--- src/rtl/pc_sequencer_pkg.sv ---
// Shared encodings for the fetch/next-PC controller.
// State list gains TRAP when PC_MISALIGN_TRAP_EN is defined.
package pc_sequencer_pkg;

  localparam logic [1:0]  SEL_INC = 2'b00;
  localparam logic [1:0]  SEL_BEQ = 2'b01;
  localparam logic [1:0]  SEL_JMP = 2'b10;
  localparam logic [1:0]  SEL_JR  = 2'b11;

  localparam logic [31:0] PC_STEP = 32'd4;

  typedef enum logic [2:0] {
    ST_IDLE,
    ST_FETCH,
    ST_EXEC,
    ST_ERROR
`ifdef PC_MISALIGN_TRAP_EN
    ,
    ST_TRAP
`endif
  } state_t;

endpackage

--- src/rtl/pc_sequencer_mux_pc.sv ---
// MUX_PC: 4-way next-PC selector driven by the sequencer's 2-bit select.
module MUX_PC
  import pc_sequencer_pkg::*;
(
  input  logic [1:0]  sel,
  input  logic [31:0] pc_inc,
  input  logic [31:0] pc_equal,
  input  logic [31:0] pc_jump,
  input  logic [31:0] crs,
  output logic [31:0] next_pc
);

  always_comb begin
    next_pc = pc_inc;
    case (sel)
      SEL_INC: next_pc = pc_inc;
      SEL_BEQ: next_pc = pc_equal;
      SEL_JMP: next_pc = pc_jump;
      SEL_JR:  next_pc = crs;
      default: next_pc = pc_inc;
    endcase
  end

endmodule

--- src/rtl/pc_sequencer.sv ---
// Fetch/next-PC controller: owns the PC, runs the fetch handshake and commits once per instruction.
// Optional misaligned-target trap (adds trap/epc ports) under `define PC_MISALIGN_TRAP_EN.
module pc_sequencer
  import pc_sequencer_pkg::*;
#(
  parameter logic [31:0] RESET_PC      = 32'h0000_0000,
  parameter int unsigned FETCH_TIMEOUT = 15
) (
  input  logic        clk,
  input  logic        rst_n,
  output logic        fetch_req,
  input  logic        fetch_ack,
  input  logic        branch_eq,
  input  logic        branch_ne,
  input  logic        jump,
  input  logic        jump_reg,
  input  logic        zero,
  input  logic        stall,
  input  logic [31:0] pc_equal,
  input  logic [31:0] pc_jump,
  input  logic [31:0] crs,
  output logic [31:0] pc,
  output logic [31:0] pc_inc,
  output logic [1:0]  next_pc_sel,
  output logic [31:0] next_pc,
  output logic        instr_valid,
  output logic        fetch_err
`ifdef PC_MISALIGN_TRAP_EN
  ,
  output logic        trap,
  output logic [31:0] epc
`endif
);

  localparam logic [7:0] WAIT_LAST = 8'(FETCH_TIMEOUT - 1);

  state_t      state, state_nxt;
  logic [7:0]  wait_cnt, wait_cnt_nxt;
  logic        pc_commit;
  logic        branch_taken;
`ifdef PC_MISALIGN_TRAP_EN
  logic        epc_load;
`endif

  assign pc_inc       = pc + PC_STEP;
  assign branch_taken = (branch_eq & zero) | (branch_ne & ~zero);

  // Select is kept in its own process so the FSM can read next_pc without a comb loop.
  always_comb begin
    next_pc_sel = SEL_INC;
    if (state == ST_EXEC) begin
      if (jump_reg)          next_pc_sel = SEL_JR;
      else if (jump)         next_pc_sel = SEL_JMP;
      else if (branch_taken) next_pc_sel = SEL_BEQ;
      else                   next_pc_sel = SEL_INC;
    end
  end

  MUX_PC u_mux_pc (
    .sel      (next_pc_sel),
    .pc_inc   (pc_inc),
    .pc_equal (pc_equal),
    .pc_jump  (pc_jump),
    .crs      (crs),
    .next_pc  (next_pc)
  );

  always_comb begin
    state_nxt    = state;
    wait_cnt_nxt = wait_cnt;
    pc_commit    = 1'b0;
`ifdef PC_MISALIGN_TRAP_EN
    epc_load     = 1'b0;
`endif
    case (state)
      ST_IDLE: state_nxt = ST_FETCH;
      ST_FETCH: begin
        // Ack is tested first so it wins over a same-cycle timeout.
        if (fetch_ack) begin
          state_nxt    = ST_EXEC;
          wait_cnt_nxt = '0;
        end else begin
          wait_cnt_nxt = wait_cnt + 8'd1;
          if (wait_cnt == WAIT_LAST) state_nxt = ST_ERROR;
        end
      end
      ST_EXEC: begin
        if (!stall) begin
`ifdef PC_MISALIGN_TRAP_EN
          if (next_pc[1:0] != 2'b00) begin
            state_nxt = ST_TRAP;
            epc_load  = 1'b1;
          end else begin
            state_nxt = ST_FETCH;
            pc_commit = 1'b1;
          end
`else
          state_nxt = ST_FETCH;
          pc_commit = 1'b1;
`endif
        end
      end
      ST_ERROR: state_nxt = ST_ERROR;
`ifdef PC_MISALIGN_TRAP_EN
      ST_TRAP:  state_nxt = ST_TRAP;
`endif
      default:  state_nxt = ST_IDLE;
    endcase
  end

  always_ff @(posedge clk or negedge rst_n) begin
    if (!rst_n) begin
      state    <= ST_IDLE;
      wait_cnt <= '0;
      pc       <= RESET_PC;
    end else begin
      state    <= state_nxt;
      wait_cnt <= wait_cnt_nxt;
      if (pc_commit) pc <= next_pc;
    end
  end

  assign fetch_req   = (state == ST_FETCH);
  assign instr_valid = (state == ST_EXEC);
  assign fetch_err   = (state == ST_ERROR);

`ifdef PC_MISALIGN_TRAP_EN
  assign trap = (state == ST_TRAP);

  always_ff @(posedge clk or negedge rst_n) begin
    if (!rst_n)        epc <= '0;
    else if (epc_load) epc <= pc;
  end
`endif

endmodule

--- config.mk ---
export PLATFORM = asap7
export DESIGN_NAME = pc_sequencer
export DESIGN_NICKNAME = d
export VERILOG_FILES = /design/src/rtl/pc_sequencer_pkg.sv /design/src/rtl/pc_sequencer_mux_pc.sv /design/src/rtl/pc_sequencer.sv
export SDC_FILE = /design/constraint.sdc
export NUM_CORES = 1
export LEC_CHECK = 0
export BUFFER_PORTS_ARGS = -buffer_cell BUFx2_ASAP7_75t_R
export CELL_PAD_IN_SITES_DETAIL_PLACEMENT = 1
export CELL_PAD_IN_SITES_GLOBAL_PLACEMENT = 2
export CORE_UTILIZATION = 31
export CORNER = TC
export DETAILED_ROUTE_END_ITERATION = 10
export GPL_TIMING_DRIVEN = 0
export PLACE_DENSITY = 0.93
export RECOVER_POWER = 25
export SYNTH_ARGS = -nofsm -noshare
export SYNTH_HDL_FRONTEND = slang
export SYNTH_HIERARCHICAL = 1
export SYNTH_MINIMUM_KEEP_SIZE = 0
export SYNTH_SLANG_ARGS = --single-unit
--- constraint.sdc ---
# times in ps, capacitances in fF
create_clock -name clk -period 1210 [get_ports clk]
set_clock_uncertainty 15 [all_clocks]
set_input_delay 242 -clock clk [delete_from_list [all_inputs] [get_ports clk]]
set_output_delay 242 -clock clk [all_outputs]
set_load 2 [all_outputs]
# Yosys cells after proc, flatten, opt, wreduce, memory -nomap -nowiden

Cells that the tools add are included.

Output and inout bits: 101
Bits of input ports: 105
Logic and storage cells: 33
Register bits: 43

Equality and inequality tests: 9
Reductions and logical operators: 3
Bitwise operators: 4
Mux-type cells: 12
Add/subtract/negate cells: 2

Operators with widths:

| operator                                                              | number |
|---|---|
| 32-bit one-hot mux with 4 select lines                                | 1 |
| 32-bit by 3-bit adder with 32-bit output, second input constant       | 1 |
| 3-bit one-hot mux with 4 select lines                                 | 1 |
| 3-bit 2-to-1 mux                                                      | 3 |
| 8-bit by 1-bit adder with 8-bit output, second input constant         | 1 |
| 8-bit by 4-bit equality test with 1-bit output, second input constant | 1 |
| 8-bit 2-to-1 mux                                                      | 1 |
| 3-bit by 2-bit equality test with 1-bit output, second input constant | 2 |
| 2-bit 2-to-1 mux                                                      | 3 |
| 2-bit equality test, second input constant                            | 2 |
| 3-bit by 1-bit equality test with 1-bit output, second input constant | 1 |
| 3-bit logical NOT                                                     | 1 |
| 1-bit 2-to-1 mux                                                      | 3 |
| 3-bit by 1-bit != test with 1-bit output, second input constant       | 1 |
| 1-bit AND                                                             | 2 |
| 2-bit by 1-bit equality test with 1-bit output, second input constant | 1 |
| 2-bit logical NOT                                                     | 1 |
| 2-bit != test, second input constant                                  | 1 |
| 2-bit AND reduction                                                   | 1 |
| 1-bit inverter                                                        | 1 |
| 1-bit bitwise OR                                                      | 1 |

# Longest topological paths before layout

Gate-level depths: netlist (run 1).

Depth in word-level cells: 9
Mapped depth: 11

# Hierarchy

Netlist (run 1), hierarchy kept.

By module, submodules not included:

| module       | times used | cells each | area each (um^2) | seq. area each (um^2) |
|---|---|---|---|---|
| pc_sequencer | 1          | 274        | 37.048           | 15.921 |
| MUX_PC       | 1          | 245        | 23.430           | 0.000 |

# Worst setup path before layout (run 1)

OpenSTA, ideal clock, no wires.

Kind: input port to output port
Start: input port branch_ne
End: output port next_pc[10]
Data arrival time: 414.4 ps
Data required time: 953.0 ps
Cell stages on the path: 8
Setup slack: 538.6 ps
Cells stage by stage: INVx1 -> OA21x2 -> NOR2x1 -> OA21x2 -> INVx1 -> BUFx2 -> OA211x2 -> NOR2x2

Word-level cells in the longest chain between the ends: 8
Elaborated cells on any way between the ends: 11

Ends and longest elaborated chain:

| item                                              | line                      | RTL |
|---|---|---|
| from (decl)                                       | pc_sequencer.sv:14        | `input logic branch_ne,` |
| 1-bit AND (*)                                     | pc_sequencer.sv:46        | `assign branch_taken = (branch_eq & zero) \| (branch_ne & ~zero);` |
| 1-bit bitwise OR (*)                              | pc_sequencer.sv:46        |  |
| 1-bit 2-to-1 mux (*)                              | pc_sequencer.sv:54        | `else if (branch_taken) next_pc_sel = SEL_BEQ;` |
| 2-bit 2-to-1 mux (*)                              | pc_sequencer.sv:53        | `else if (jump) next_pc_sel = SEL_JMP;` |
| 2-bit 2-to-1 mux (*)                              | pc_sequencer.sv:52        | `if (jump_reg) next_pc_sel = SEL_JR;` |
| 2-bit 2-to-1 mux (*)                              | pc_sequencer.sv:51        | `if (state == ST_EXEC) begin` |
| net next_pc_sel[0]                                | pc_sequencer.sv:24        | `output logic [1:0] next_pc_sel,` |
| 2-bit equality test, or another cell as far along | pc_sequencer_mux_pc.sv:15 | `case (sel)` |
| 32-bit one-hot mux with 4 select lines (*)        | pc_sequencer_mux_pc.sv:15 |  |
| to (decl)                                         | pc_sequencer.sv:25        | `output logic [31:0] next_pc,` |

The timed path passes the listed nets; every way through them passes the cells marked *.

# Worst setup path after layout (run 1)

Start: input port zero
End: output port next_pc[17]

Word-level cells in the longest chain between the ends: 9
Elaborated cells on any way between the ends: 13

Ends and longest elaborated chain:

| item                                              | line                      | RTL |
|---|---|---|
| from (decl)                                       | pc_sequencer.sv:17        | `input logic zero,` |
| 1-bit inverter                                    | pc_sequencer.sv:46        |  |
| 1-bit AND                                         | pc_sequencer.sv:46        |  |
| 1-bit bitwise OR (*)                              | pc_sequencer.sv:46        |  |
| 1-bit 2-to-1 mux (*)                              | pc_sequencer.sv:54        |  |
| 2-bit 2-to-1 mux (*)                              | pc_sequencer.sv:53        |  |
| 2-bit 2-to-1 mux (*)                              | pc_sequencer.sv:52        |  |
| 2-bit 2-to-1 mux (*)                              | pc_sequencer.sv:51        |  |
| 2-bit equality test, or another cell as far along | pc_sequencer_mux_pc.sv:15 |  |
| 32-bit one-hot mux with 4 select lines (*)        | pc_sequencer_mux_pc.sv:15 |  |

Every way passes the cells marked *; elsewhere a longest branch is shown, timed or not.

==> results of run 1 <==
[layer usage]
metal | wire, µm | global-route usage | up-vias
M1 | - | - | 2162
M2 | 714 | 0.190 | 3026
M3 | 1010 | 0.201 | 355
M4 | 170 | 0.0304 | 138
M5 | 127 | 0.0374 | 0
M6 | 0 | 0 | 0
M7 | 0 | 0 | -
[area by class of cell]
type | instances | share of cell area
flip-flops and latches | 42 | 0.197
clock buffers | 6 | 0.00846
clock inverters | 2 | 0.00180
well taps | 102 | 0.0367
plain buffers | 35 | 0.0498
repair buffers | 205 | 0.184
tie cells | 42 | 0.0227
multi-input cells | 337 | 0.443
inverters | 104 | 0.0561
[per-stage QoR]
stage | setup slack, ps | std cells
after floorplan | 539 | 560
after global placement | 480 | 867
after detailed placement | 478 | 867
after CTS | 477 | 875
after global routing | 466 | 875
final | 480 | 875
[flip-flops by register name, indices dropped and copies added (netlist names)]
register and flops:
pc 32, state 2, wait_cnt 8
[worst max-delay path by stage]
stage | endpoint | depth (start not counted) | from
3_5_place_dp | next_pc[29] | 10 | zero
5_1_grt | next_pc[25] | 10 | zero
3_3_place_gp | next_pc[25] | 10 | branch_ne
4_1_cts | next_pc[29] | 10 | zero
6_report | next_pc[17] | 10 | zero
2_1_floorplan | next_pc[10] | 8 | branch_ne
[worst max-delay path: stages]
cell,delay [ps]
BUFx2,19
NAND2x1,11
OA21x2,23
NOR2x1,10
OA21x2,33
INVx1,24
BUFx2,36
OA211x2,35
NOR2x2,13
BUFx2,23
[placed cells by master (no fill, tap or decap), types with 6 or more instances in the layout]
cell type	n
INVx1	104
DFFASRHQNx1	42
OR2x2	8
OA211x2	64
NOR2x2	33
AND3x1	35
BUFx2	228
OA21x2	10
OR4x1	10
AO21x1	36
TIEHIx1	42
XNOR2x2	17
OR3x1	17
AND2x2	6
OR5x1	6
NOR2x1	6
NAND2x1	68
OAI21x1	6
BUFx12f	7
[power groups by stage]
stage / Clock, mW / Sequential [mW] / Combinational (mW)
global route: 0.0268 / 0.0793 / 0.348
CTS: 0.0257 / 0.0777 / 0.336
detailed placement: 0 / 0.0788 / 0.335
floorplan: 0 / 0.0759 / 0.235
global placement: 0 / 0.0782 / 0.332
finish: 0.0250 / 0.0778 / 0.333
[logic make-up (layout without fill, tap and decap cells)]
group / Yosys count / count (layout)
and+or+nand+nor: 193 / 193
AOI/OAI and AO/OA: 122 / 122
other: 1 / 42
buffers and inverters: 139 / 352
DFF: 42 / 42
xor gates and xnor gates: 22 / 22
==> reports/metrics.cfg, run 1 <==
[floorplan]
die_h_um=16.0
pin_count=206
coreArea_um2=192
row_count=51
dieArea_um2=255
die_w_um=16.0
start_util=0.315

[clock_network]
clock_path_buffers=2
root_buffer=BUFx4
cts.sinks=42
cts.repair.resized=0
numCtsBuffers=5
postCtsHoldBufs=0
cts_tree=built
postCtsSetupRepairBufs=0
htree_levels=2
clk_latency_ps=59
clk_pin_slew_ps=26

[global_route]
grt_start_max_net_pins=43
track_usage=0.0944
grt_pass1_vias=5741
overflow=0
grt_pass1_wl_um=3070

[timing]
fmax_mhz=1370
tightest_slew_ps=202
fin_crit_ps=730
hold_violations=0
relSlewSlack=0.368
whs_ps=60.9
tns_ps=0
setup_violations=0
post-route-period-util=0.604
rsz0062_at_grt=false
slew_viol_final=0

[synthesis]
ys.warnings.count=33
ys.flop_type=DFFASRHQNx1
yosysMostFrequentCell=INVx1
synth_comb_area_leader=simple AND/OR/NAND/NOR gates
yosys_register_bits=42
async_flop_share=1.00
synth_cells=519
syn_area_um2=60.5
synth_xor_xnor_area_share=0.0588
ys_top_cells_by_area=DFFASRHQNx1 26%, OA211x2 12%, NAND2x1 9.8%
synthAdderAreaFrac=0
synthTopCellsByCount=104 x INVx1, 68 x NAND2x1, 64 x OA211x2
ys_types=31
yosys.area.top_type_share=0.263
synth_top_area_cell=DFFASRHQNx1
synthSimpleGateAreaFrac=0.318
syn_avg_cell_area_um2=0.117
synth-compound-area-share=0.217
ys_seq_area_frac=0.263

[min_path]
hold_end=wait_cnt[4]$_DFFE_PN0P_
min_from=wait_cnt[4]$_DFFE_PN0P_
hold_class=reg -> reg
worstHoldPathCells=2

[critical_path]
cp_max_fo=10
r2r-start=pc[2]$_DFFE_PN0P_
end_kind=output port
cp-start-kind=input pin
crit_required_ps=953
path_class=in -> out
worst-r2r-setup-slack_ps=763
r2r_end=pc[24]$_DFFE_PN0P_
worstPathArrival_ps=473
r2r_cells=11

[route]
drt-pass1-iter-count=4
ant_nets=0
wire_per_inst_um=2.31
num_vias=5681
wl_um=2020
drcViolationCount=0
vias_per_cell=6.49
drtIter0Drc=117

[place]
dp_hpwl_um=1680
port_buffers=205
placed_area_um2=80.2
gp_congestion=0.571

[power]
p_leak_nw=74.6
p_per_area_nw_per_um2=5370
p_clk_frac=0.057
p_total_mw=0.435
combPwrFrac=0.764
vdd_drop_max_v=0.00102
p_int_mw=0.230
swShare=0.471
p_switching_mw=0.205
p_seq_frac=0.179

[layout]
final_util=0.422
n_antenna_cell=0
multi_input_area_um2=35.9
syn_to_final_growth_pct=34.0
final_nets=877
register_area_um2=15.9
nFillCells=1375
drive_gt1_frac=0.506
fin_area_um2=81.0

[status]
status=completed

[run]
max-cap-violations=0

Power figures use the tool's default switching activity.
==> inputs of run 2 (changes only) <==
- CORE_UTILIZATION: 31 -> 29
- PLACE_DENSITY: 0.93 -> 0.88
- clock period: 1210 -> 685 ps (I/O delays scaled with it)
==> run 2 against run 1 <==
Against the previous run: non-clock buffer count unchanged; critical path depth unchanged; clock power increased by 71%; wire length fell by 1.0%; largest power group unchanged.
==> reports/metrics.cfg, run 2 (synthesized netlist as in run 1, its figures left out) <==
[place]
placed_area_um2=80.3
dp_hpwl_um=1620
gp_congestion=0.561
port_buffers=205

[status]
status=completed

[route]
drtIter0Drc=43
wire_per_inst_um=2.27
drt-pass1-iter-count=3
wl_um=2000
num_vias=5628
drcViolationCount=0
vias_per_cell=6.40
ant_nets=0

[layout]
n_antenna_cell=0
final_common_cell=BUFx2
nFillCells=1443
fin_area_um2=81.1
multi_input_area_um2=35.9
final_cell_mix=228 x BUFx2, 104 x INVx1, 68 x NAND2x1
register_area_um2=15.9
final_nets=877
drive_gt1_frac=0.506
regMostFlops=pc
largest_reg_flops=32
reg_top3=pc (32), wait_cnt (8), state (2)
syn_to_final_growth_pct=34.0

[floorplan]
dieArea_um2=270
die_h_um=16.4
row_count=53
die_w_um=16.4
pin_count=206
coreArea_um2=206
start_util=0.294

[global_route]
overflow=0
track_usage=0.0893
grt_start_max_net_pins=43
grt_pass1_vias=5529
grt_pass1_wl_um=2990

[power]
p_seq_frac=0.179
p_per_area_nw_per_um2=9440
p_int_mw=0.403
p_leak_nw=74.5
combPwrFrac=0.765
p_switching_mw=0.362
vdd_drop_max_v=0.00207
swShare=0.474
p_clk_frac=0.056

[clock_network]
clk_pin_slew_ps=27
cts.repair.resized=0
postCtsHoldBufs=0
clock_path_buffers=2
htree_levels=2
clk_latency_ps=60
root_buffer=BUFx4
numCtsBuffers=5
postCtsSetupRepairBufs=0
cts_tree=built
cts.sinks=42

[critical_path]
end_kind=output port
worstPathArrival_ps=454
cp_max_fo=10
path_class=reg -> out
cpLargestDelayFamily=simple AND/OR/NAND/NOR gates
slowest_stage=DFFASRHQNx1
critPathMaxStageDelay_ps=81
path_cells=OR5x1 -> BUFx3 -> OR4x2 -> BUFx6f -> OR3x1 -> AOI21x1 -> INVx1 -> OA211x2 -> NOR2x2 -> BUFx2
crit_required_ps=533
cp-start-kind=register
path_buf_inv=4

[min_path]
hold_class=reg -> reg

[run]
max-cap-violations=0

[timing]
fmax_mhz=1650
setup_violations=0
hold_violations=0
rsz0062_at_grt=false
post-route-period-util=0.885
tightest_slew_ps=204
fin_crit_ps=606
relSlewSlack=0.362
slew_viol_final=0
tns_ps=0

[run 2: cell count changes in the layout (fill, tap and decap cells not counted), sizes merged]
cell and delta:
INV +1, BUF -1
[run 2: worst register-to-register path, stage delays in order, from the launching register on]
cell	delay (ps)
DFFASRHQNx1	81
OR5x1	52
BUFx3	28
OR4x2	64
BUFx6f	34
OR3x1	36
AOI21x1	19
INVx1	11
OA211x2	35
NOR2x2	14
AND3x1	26
AO21x1	17
[run 2: final cells by class]
type                       instances  area share
buffer                            35      0.0498
clock buffer                       5     0.00629
clock inverter                     3     0.00306
inverter                         104      0.0561
multi-input combinational        337       0.443
sequential                        42       0.196
tap                              106      0.0381
tie                               42      0.0227
timing repair buffer             205       0.184
[run 2: per-stage QoR]
step	instances	power, mW	setup WS, ps	hold slack, ps	utilization
floorplan	560	0.550	182	56.6	-
global placement	871	0.729	142	60.0	0.391
detailed placement	871	0.731	143	61.1	0.391
CTS	879	0.774	73.4	60.2	0.394
global route	879	0.802	57.3	62.2	0.394
finish	879	0.765	78.9	59.9	0.394
[run 2: power groups by stage]
stage	logic, mW	clock network [mW]	registers, mW
global placement	0.591	0	0.139
detailed placement	0.592	0	0.139
CTS	0.594	0.0440	0.137
global route	0.616	0.0462	0.140
finish	0.586	0.0427	0.137
floorplan	0.416	0	0.134
[run 2: metal layers]
layer,global-route usage,part of all wire,routed length [µm],vias up
M2,0.194,0.38,757,3006
M5,0.0293,0.064,127,0
M7,0,0,0,-
M6,0,0,0,0
M3,0.179,0.46,921,323
M1,-,-,-,2163
M4,0.0337,0.096,191,136
[run 2: worst paths after layout]
kind / start / end / slack (ps) / cells after the start
setup / recovery: pc[2]$_DFFE_PN0P_ / next_pc[18] / 79 / 10
hold / removal: pc[31]$_DFFE_PN0P_ / pc[31]$_DFFE_PN0P_ / 60 / 2
max in group asynchronous: rst_n / pc[28]$_DFFE_PN0P_ / 518 / 1
hold reg to reg: pc[31]$_DFFE_PN0P_ / pc[31]$_DFFE_PN0P_ / 60 / 2
min in group asynchronous: rst_n / pc[8]$_DFFE_PN0P_ / 91 / 1
setup reg to reg: pc[2]$_DFFE_PN0P_ / pc[18]$_DFFE_PN0P_ / 240 / 11
==> inputs of run 3 (changes only) <==
- ABC_AREA: default -> 1
- CORE_UTILIZATION: 29 -> 31
- PLACE_DENSITY: 0.88 -> 0.89
==> run 3 against run 2 <==
Against the previous run: fmax is 8.3% higher; die area rose by 15%; setup slack better by 47 ps; sequential cell count is the same; global-route usage down 0.51 points; via count rose by 9.2%; synthesized area is 25% higher; sequential power grew 18%; design area grew 19%; critical path type unchanged; largest cell class unchanged.
==> reports/metrics.cfg, run 3 <==
[status]
status=completed

[route]
drt-pass1-iter-count=4
vias_per_cell=5.82
wl_um=2160
wire_per_inst_um=2.04
num_vias=6147
wl_m2_um=825
ant_nets=0
m3_length_um=1010
route.m4.wl_um=198
drtIter0Drc=83
drcViolationCount=0

[layout]
register_area_um2=15.9
regMostFlops=pc
multi_input_area_um2=48.8
final_cells=1056
nFillCells=1707
drive_gt1_frac=0.354
final_nets=1046
final_cell_mix=214 x BUFx2, 186 x NOR2x1, 147 x INVx1
n_antenna_cell=0
reg_top3=pc (32), wait_cnt (8), state (2)
final_common_cell=BUFx2
largest_reg_flops=32
syn_to_final_growth_pct=27.6

[place]
pre_cts_ws_ps=162
dp_hpwl_um=1810
gp_congestion=0.553
dp.cells=1048
port_buffers=205

[clock_network]
htree_levels=2
cts.repair.resized=0
clock_path_buffers=2
clk_latency_ps=61
cts_tree=built
cts.sinks=42
clk_pin_slew_ps=25
postCtsSetupRepairBufs=0
root_buffer=BUFx4
numCtsBuffers=5
postCtsHoldBufs=0

[synthesis]
ys_seq_area_frac=0.210
async_flop_share=1.00
syn_avg_cell_area_um2=0.110
synth_top_area_cell=NOR2x1
yosysMostFrequentCell=NOR2x1
ys.flop_type=DFFASRHQNx1
ys_types=30
ys_top_cells_by_area=NOR2x1 21%, DFFASRHQNx1 21%, NOR3x1 14%
yosys.area.top_type_share=0.214
synthTopCellsByCount=186 x NOR2x1, 147 x INVx1, 65 x NOR3x1
synth_cells=688
yosys_register_bits=42
ys.warnings.count=33
syn_area_um2=75.9

[power]
p_leak_nw=72.0
vdd_drop_max_v=0.00196
p_per_area_nw_per_um2=8480

[global_route]
grt_pass1_vias=6204
grt_pass1_wl_um=3240
track_usage=0.0842
overflow=0
grt_start_max_net_pins=43

[timing]
post-route-period-util=0.817
tightest_slew_ps=206
fin_crit_ps=560
relSlewSlack=0.355
hold_violations=0
rsz0062_at_grt=false
tns_ps=0
setup_violations=0
setup_ws_ps=125
fmax_mhz=1790
slew_viol_final=0

[floorplan]
coreArea_um2=240
pin_count=206
die_h_um=17.6
dieArea_um2=311
die_w_um=17.6
start_util=0.316
row_count=57

[critical_path]
r2r_cells=11
worst-r2r-setup-slack_ps=307
end_kind=output port
path_class=reg -> out
cp_max_fo=7
crit_required_ps=533
worstPathArrival_ps=408
cp-start-kind=register

[min_path]
worstHoldPathCells=1
hold_class=reg -> reg

[run]
max-cap-violations=0

[run 3: changes by cell type in the layout (fill, tap and decap cells not counted), sizes merged, moves of 8 or more]
cell,change
XOR2,+21
NOR2,+154
INV,+44
NOR3,+64
OR2,-8
OA211,-64
OR3,-17
XNOR2,-19
OR4,-11
[run 3: layer usage]
| layer | global-route usage | vias to the layer above | part of all wire |
|---|---|---|---|
| M7 | 0 | - | 0 |
| M6 | 0 | 2 | 0 |
| M5 | 0.0257 | 2 | 0.056 |
| M4 | 0.0313 | 123 | 0.092 |
| M3 | 0.171 | 296 | 0.47 |
| M2 | 0.183 | 3217 | 0.38 |
| M1 | - | 2507 | - |
[run 3: worst paths after layout]
path	from	endpoint
max in group asynchronous	rst_n	wait_cnt[4]$_DFFE_PN0P_
min	wait_cnt[6]$_DFFE_PN0P_	wait_cnt[6]$_DFFE_PN0P_
min in group asynchronous	rst_n	pc[1]$_DFFE_PN0P_
max	pc[2]$_DFFE_PN0P_	next_pc[29]
min reg2reg	wait_cnt[6]$_DFFE_PN0P_	wait_cnt[6]$_DFFE_PN0P_
max reg2reg	pc[2]$_DFFE_PN0P_	pc[29]$_DFFE_PN0P_
[run 3: area by class of cell]
cell class | count | share of cell area
Clock buffer | 8 | 0.00994
Buffer | 35 | 0.0446
Multi-Input combinational cell | 459 | 0.504
Sequential cell | 42 | 0.164
Tap cell | 114 | 0.0343
Timing Repair Buffer | 205 | 0.154
Inverter | 151 | 0.0692
Tie cell | 42 | 0.0190
[run 3: cell families (layout without fill, tap and decap cells)]
| logic type | after synthesis | in the layout | synth area share |
|---|---|---|---|
| buffers and inverters | 186 | 399 | 0.145 |
| AOI/OAI and AO/OA | 54 | 54 | 0.0745 |
| other | 1 | 42 | 0.000576 |
| and+or+nand+nor | 381 | 381 | 0.519 |
| xor gates and xnor gates | 24 | 24 | 0.0509 |
| DFF | 42 | 42 | 0.210 |
[run 3: stage by stage]
stage | hold slack (ps) | utilization | instance area [µm²] | power, mW
finish | 53.5 | 0.403 | 96.9 | 0.821
global route | 56.4 | 0.403 | 96.9 | 0.863
CTS | 53.5 | 0.404 | 96.9 | 0.834
detailed placement | 54.3 | 0.400 | 96.0 | 0.782
global placement | 54.3 | 0.400 | 96.0 | 0.779
floorplan | 51.0 | - | 77.7 | 0.597
[run 3: power by group]
part	internal [mW]	switching, mW
logic	0.264	0.343
clock network	0.0257	0.0261
registers	0.112	0.0498
[run 3: worst max-delay path: stages (launching register included)]
cell and delay, ps:
DFFASRHQNx1 87, NOR2x2 38, NAND2x2 25, NOR2x2 27, NAND2x1 29, NOR2x1 21
XOR2x2 37, INVx1 11, NOR3x1 15, NOR2x1 16, NAND2x1 15, BUFx2 24
